File: src/rtl/sram_bank_if.sv
// Request/response channel bundle for sram_bank: valid/ready request with
// byte enables, valid/ready response with read data and range error.
interface sram_bank_if #(
  parameter int DATA_W = 32,
  parameter int ADDR_W = 6
);
  logic                  req_valid;
  logic                  req_ready;
  logic                  req_we;
  logic [ADDR_W-1:0]     req_addr;
  logic [DATA_W-1:0]     req_wdata;
  logic [DATA_W/8-1:0]   req_be;
  logic                  rsp_valid;
  logic                  rsp_ready;
  logic [DATA_W-1:0]     rsp_rdata;
  logic                  rsp_err;

  modport master (
    output req_valid, req_we, req_addr, req_wdata, req_be, rsp_ready,
    input  req_ready, rsp_valid, rsp_rdata, rsp_err
  );

  modport slave (
    input  req_valid, req_we, req_addr, req_wdata, req_be, rsp_ready,
    output req_ready, rsp_valid, rsp_rdata, rsp_err
  );
endinterface

File: src/rtl/sram_bank.sv
// Single-port SRAM bank: DEPTH x DATA_W words, one access in flight.
// Each access walks IDLE -> WL (decode/range check) -> PULSE (array access)
// -> RESP (hold response until consumed). Storage is not reset.
module sram_bank #(
  parameter int DATA_W = 32,
  parameter int DEPTH  = 64,
  parameter int ADDR_W = $clog2(DEPTH)
) (
  input  logic        clk,
  input  logic        rst_n,
  sram_bank_if.slave  bus
);
  localparam int NB = DATA_W / 8;
  // One extra bit so DEPTH itself is representable when it is a power of two.
  localparam logic [ADDR_W:0] DEPTH_W = DEPTH[ADDR_W:0];

  typedef enum logic [1:0] {IDLE, WL, PULSE, RESP} state_t;

  state_t              state_q, state_d;
  logic                we_q;
  logic [ADDR_W-1:0]   addr_q;
  logic [DATA_W-1:0]   wdata_q;
  logic [NB-1:0]       be_q;
  logic                err_q;
  logic [DATA_W-1:0]   rdata_q;
  logic                rsp_err_q;
  logic                req_ready;
  logic                rsp_valid;

  logic [DATA_W-1:0]   mem [DEPTH];

  // State register; async reset drops any access in progress.
  always_ff @(posedge clk or negedge rst_n) begin
    if (!rst_n) state_q <= IDLE;
    else        state_q <= state_d;
  end

  // Next-state and handshake outputs.
  always_comb begin
    state_d   = state_q;
    req_ready = 1'b0;
    rsp_valid = 1'b0;
    case (state_q)
      IDLE: begin
        req_ready = 1'b1;
        if (bus.req_valid) state_d = WL;
      end
      WL:    state_d = PULSE;
      PULSE: state_d = RESP;
      RESP: begin
        rsp_valid = 1'b1;
        if (bus.rsp_ready) state_d = IDLE;
      end
      default: state_d = IDLE;
    endcase
  end

  // Request latch, range decode and response capture.
  always_ff @(posedge clk or negedge rst_n) begin
    if (!rst_n) begin
      we_q      <= 1'b0;
      addr_q    <= '0;
      wdata_q   <= '0;
      be_q      <= '0;
      err_q     <= 1'b0;
      rdata_q   <= '0;
      rsp_err_q <= 1'b0;
    end else begin
      case (state_q)
        IDLE: if (bus.req_valid) begin
          we_q    <= bus.req_we;
          addr_q  <= bus.req_addr;
          wdata_q <= bus.req_wdata;
          be_q    <= bus.req_be;
        end
        WL: err_q <= ({1'b0, addr_q} >= DEPTH_W);
        PULSE: begin
          rdata_q   <= (!we_q && !err_q) ? mem[addr_q] : '0;
          rsp_err_q <= err_q;
        end
        default: ;
      endcase
    end
  end

  // Array write at the edge leaving PULSE; state is reset-forced out of
  // PULSE, so a reset there suppresses the commit.
  always_ff @(posedge clk) begin
    if (state_q == PULSE && we_q && !err_q) begin
      for (int k = 0; k < NB; k++)
        if (be_q[k]) mem[addr_q][8*k +: 8] <= wdata_q[8*k +: 8];
    end
  end

  assign bus.req_ready = req_ready;
  assign bus.rsp_valid = rsp_valid;
  assign bus.rsp_rdata = rdata_q;
  assign bus.rsp_err   = rsp_err_q;
endmodule

File: src/flat_wrapper.sv
// flat-port wrapper written by rule: the top's interface ports become plain ports
module sram_bank_flat 
#(
  parameter int DATA_W = 32,
  parameter int DEPTH  = 64,
  parameter int ADDR_W = $clog2(DEPTH)
)
  (clk, rst_n, bus_req_valid, bus_req_we, bus_req_addr, bus_req_wdata, bus_req_be, bus_rsp_ready, bus_req_ready, bus_rsp_valid, bus_rsp_rdata, bus_rsp_err);
  sram_bank_if #(.DATA_W(DATA_W), .ADDR_W(ADDR_W)) bus_i ();
  input  logic clk;
  input  logic rst_n;
  input wire logic [$bits(bus_i.req_valid)-1:0] bus_req_valid;
  input wire logic [$bits(bus_i.req_we)-1:0] bus_req_we;
  input wire logic [$bits(bus_i.req_addr)-1:0] bus_req_addr;
  input wire logic [$bits(bus_i.req_wdata)-1:0] bus_req_wdata;
  input wire logic [$bits(bus_i.req_be)-1:0] bus_req_be;
  input wire logic [$bits(bus_i.rsp_ready)-1:0] bus_rsp_ready;
  output wire logic [$bits(bus_i.req_ready)-1:0] bus_req_ready;
  output wire logic [$bits(bus_i.rsp_valid)-1:0] bus_rsp_valid;
  output wire logic [$bits(bus_i.rsp_rdata)-1:0] bus_rsp_rdata;
  output wire logic [$bits(bus_i.rsp_err)-1:0] bus_rsp_err;
  assign bus_i.req_valid = bus_req_valid;
  assign bus_i.req_we = bus_req_we;
  assign bus_i.req_addr = bus_req_addr;
  assign bus_i.req_wdata = bus_req_wdata;
  assign bus_i.req_be = bus_req_be;
  assign bus_i.rsp_ready = bus_rsp_ready;
  assign bus_req_ready = bus_i.req_ready;
  assign bus_rsp_valid = bus_i.rsp_valid;
  assign bus_rsp_rdata = bus_i.rsp_rdata;
  assign bus_rsp_err = bus_i.rsp_err;
  sram_bank #(.DATA_W(DATA_W), .DEPTH(DEPTH), .ADDR_W(ADDR_W)) u_core (.clk(clk), .rst_n(rst_n), .bus(bus_i));
endmodule
File: config.mk
export PLATFORM = ihp-sg13g2
export DESIGN_NAME = sram_bank_flat
export DESIGN_NICKNAME = d
export VERILOG_FILES = /design/src/rtl/sram_bank_if.sv /design/src/rtl/sram_bank.sv /design/src/flat_wrapper.sv
export SDC_FILE = /design/constraint.sdc
export NUM_CORES = 2
export LEC_CHECK = 0
export ABC_AREA = 1
export BUFFER_PORTS_ARGS = -buffer_cell sg13g2_buf_4
export CAP_MARGIN = 10
export CELL_PAD_IN_SITES_DETAIL_PLACEMENT = 0
export CELL_PAD_IN_SITES_GLOBAL_PLACEMENT = 2
export CORE_MARGIN = 17
export CORE_UTILIZATION = 43
export DETAILED_ROUTE_END_ITERATION = 7
export GPL_TIMING_DRIVEN = 0
export PLACE_DENSITY_LB_ADDON = 0.1
export REMOVE_ABC_BUFFERS = 1
export SKIP_CTS_REPAIR_TIMING = 1
export SLEW_MARGIN = 20
export SYNTH_ARGS = -nofsm -noshare
export SYNTH_HDL_FRONTEND = slang
export SYNTH_SLANG_ARGS = --single-unit
File: constraint.sdc
create_clock -name clk -period 1.6 [get_ports clk]
set_input_delay 0.16 -clock clk [delete_from_list [all_inputs] [get_ports clk]]
set_output_delay 0.16 -clock clk [all_outputs]
set_load 0.005 [all_outputs]
==> results.md <==
- Vias in the first global route: 87,403
- DRT iter0 DRCs: 6,056
- Crit start category: register
- Hold Path End: u_core.wdata_q[18]$_DFFE_PN0P_
- Pre-CTS worst setup slack: -4360 ps
- Worst-path clk slew: 30 ps
- Final hold violation count: 0
- Core Area: 455,000 um2
- Routed vias/inst: 5.93
- HPWL Detailed: 438,000 um
- Min cycle time layout: 2420 ps
- Io pins: 82
- Finished Cell Area: 229,000 um2
- Die Height: 711 um
- Tcrit/Tclk final: 1.51
- Critical R2R Launch: u_core.addr_q[5]$_DFFE_PN0P_
- Core Util, Final: 0.503
- Worst Reg-to-Reg Cells: 13
- Largest net degree at the start of global routing: 17
- # rows: 178
- Worst Tran Pin Value: 1110 ps
- Grt ovf: 0
- RR Endpoint: u_core.mem[58][6]$_DFFE_PP_
- Nets@finish: 15,427
- YS warnings: 1
- Library cells used by synthesis: 24
- Worst EP arrival: 2760 ps
- Clk sinks: 2,125
- Crit-path max FO: 8
- Slowest stage delay, CP: 310 ps
- Mapped Area: 197,000 um2
- CP endpoint kind: register
- # port buffers: 80
- Dominant cells by area after synthesis: dfrbpq_1, nand2_1, o21ai_1
- CP required: 1940 ps
- Worst hold path type: primary input to register
- CTS tree: built
- Max_cap viols: 0
- Reg2Reg Setup Slack: -820 ps
- DRC viols: 0
- Setup Crit Path Kind: register to register
- Die width: 711 um
- DRT Pass-1 Iters: 5
- Main combinational cell family by area after synthesis: simple AND/OR/NAND/NOR gates
- Worst-Skew Late Latency: 480 ps
- Syn Area/Cell: 16.0 um2
- Setup violators final: 2,161
- Failing checks: fanout limit, setup timing
- GRT Resource Usage Total: 0.141
- # H-tree levels: 6
- GP Congestion: 0.439
- Cell count after synthesis: 12,306
- Hold_ws: 227 ps
- Initial antenna violation count: 22
- Max-fanout violation count: 3
- Sequential fraction of the synthesis area: 0.528
- Setup slack after layout: -816 ps
- Compound-Gate Fraction of Synth Area: 0.0969
- Dominant cell type by area after synthesis: dfrbpq_1
- Pleak: 15,400 nW
- Hold Path Stages: 3
- First-pass GRT wire length: 782,000 um
- RSZ-0062 raised after global routing: true
- Tap cell count: 0
- Mux share of post-synthesis cell area: 0.000460
- Die area: 505,000 um2
- Routed WL: 579,000 um
- Area post-placement: 203,000 um2
- Relative slew margins: 0.556
- Crit-path cells: inv_8 -> nor3_2 -> buf_8 -> buf_4 -> buf_4 -> inv_2 -> nor2_2 -> buf_8 -> nand2_2 -> buf_1 -> buf_1 -> buf_1 -> o21ai_1
- Power Density: 759 nW/um2
- Slowest CP cell: dfrbpq_1
- Clk buf depth: 4
- DR WL/cell: 37.5 um
- Slew Viols, Final: 0
- Status: complete, but fails checks
- Max IR drop VDD: 75.4 mV
- Via count: 91,579
- Max Clock Skew: 22.2 ps
- Cell mode on critical path: buf_1
- Hold path start: bus_req_valid
- Simple-Gate Fraction of Synth Area: 0.265
- Share of post-route cells with drive strength above 1: 0.113
- Yosys top cell area share: 0.528
- # fillers: 26,601
- Flops & latches, synth: 2,125
- ANT nets after route: 0
- Post-synthesis xor/xnor area fraction: 0
- Fmax: 414 MHz
- Layout Area Growth over Synthesis: 16.1%
- Root Driver: buf_16
- TritonCTS Buffers: 347
- Starting Density: 0.433
-- worst max path at each step --
stage	from	to	slack [ps]	depth (start not counted)
6_report	u_core.addr_q[5]$_DFFE_PN0P_	u_core.mem[58][6]$_DFFE_PP_	-820	13
3_3_place_gp	u_core.addr_q[0]$_DFFE_PN0P_	u_core.bus.rsp_rdata[30]$_DFFE_PN0P_	-35270	11
2_1_floorplan	u_core.addr_q[0]$_DFFE_PN0P_	u_core.bus.rsp_rdata[8]$_DFFE_PN0P_	-11380	11
5_1_grt	u_core.addr_q[0]$_DFFE_PN0P_	u_core.mem[62][4]$_DFFE_PP_	-940	20
3_5_place_dp	u_core.addr_q[0]$_DFFE_PN0P_	u_core.mem[30][12]$_DFFE_PP_	-4360	19
4_1_cts	u_core.addr_q[0]$_DFFE_PN0P_	u_core.mem[30][12]$_DFFE_PP_	-4370	19
-- report_power, final --
part,switching [mW],internal (mW)
clock network,17.7,34.3
registers,2.51,82.7
logic,27.2,9.11
total,47.4,126
-- flip-flops by register name (all words and copies together), names as in the netlist --
name / flops
u_core.be_q: 4
u_core.we_q: 1
u_core.bus.rsp_rdata: 32
u_core.mem: 2048
u_core.wdata_q: 32
u_core.state_q: 2
u_core.addr_q: 6
-- kinds of logic after synthesis --
family	count (synthesis)
multiplexers	5
other	2
flip-flops	2125
buffers and inverters	1247
AO/OA/AOI/OAI	2105
AND/OR/NAND/NOR	6822
-- synthesized netlist by cell type --
cell type and n:
dfrbpq_1 2125, nor2_2 67, inv_8 4, nor2b_2 6
nand2_2 239, nor3_1 5, buf_16 60, tielo 1
inv_2 7, buf_8 452, buf_2 49, nand2_1 5078
buf_1 232, mux2_1 5, a21oi_1 39, buf_4 381
o21ai_1 2066, tiehi 1, nand2b_1 1, inv_4 3
inv_1 59, nor2_1 617, nor3_2 9, nand3_1 800
-- layer usage --
layer,vias to the layer above,GRT usage,wire length [um]
Metal5,-,0.00141,1920
Metal4,105,0.0121,33700
Metal2,43525,0.314,274000
Metal1,45270,-,-
Metal3,2679,0.244,270000
-- layout make-up --
type / count / area [um2] / share of cell area
antenna: 22 / 120 / 0.000524
clock buffer: 378 / 17100 / 0.0749
inverter: 73 / 550 / 0.00240
multi-input combinational: 8932 / 72300 / 0.316
sequential: 2125 / 104000 / 0.455
tie: 2049 / 14900 / 0.0650
timing repair buffer: 1852 / 19700 / 0.0860
-- critical path: cells and delay by family (launching register included) --
kind | cells | cell delay (ps)
AOI/OAI and AO/OA | 1 | 120
buffers and inverters | 9 | 1480
DFF | 1 | 310
and+or+nand+nor | 3 | 380
-- cells in the final DEF (no fill, tap or decap) --
| master | Yosys | layout |
|---|---|---|
| nor3_1 | 5 | 2 |
| a21oi_1 | 39 | 39 |
| dlygate4sd3_1 | 0 | 46 |
| inv_4 | 3 | 5 |
| inv_2 | 7 | 9 |
| antennanp | 0 | 22 |
| nor3_2 | 9 | 12 |
| nand2_2 | 239 | 403 |
| nand2_1 | 5078 | 4914 |
| dfrbpq_1 | 2125 | 2122 |
| inv_1 | 59 | 53 |
| mux2_1 | 5 | 5 |
| dfrbpq_2 | 0 | 3 |
| buf_2 | 49 | 351 |
| inv_16 | 0 | 2 |
| tiehi | 1 | 2048 |
| nand2b_1 | 1 | 1 |
| nor2b_2 | 6 | 6 |
| nand3_1 | 800 | 800 |
| o21ai_1 | 2066 | 2066 |
| buf_4 | 381 | 247 |
| nor2_1 | 617 | 544 |
| tielo | 1 | 1 |
| buf_1 | 232 | 1031 |
| buf_8 | 452 | 155 |
| inv_8 | 4 | 4 |
| buf_16 | 60 | 400 |
| nor2_2 | 67 | 140 |
-- through the flow --
step                      cells  TNS (ps)  total power, mW
after floorplan           13179         -             95.6
after global placement    13259         -              104
after detailed placement  14773  -6304530              118
after CTS                 15151  -6323160              170
after global routing      15418  -1520340              179
final                     15431  -1253220              174
No activity file was read; power rests on OpenSTA's default activity.
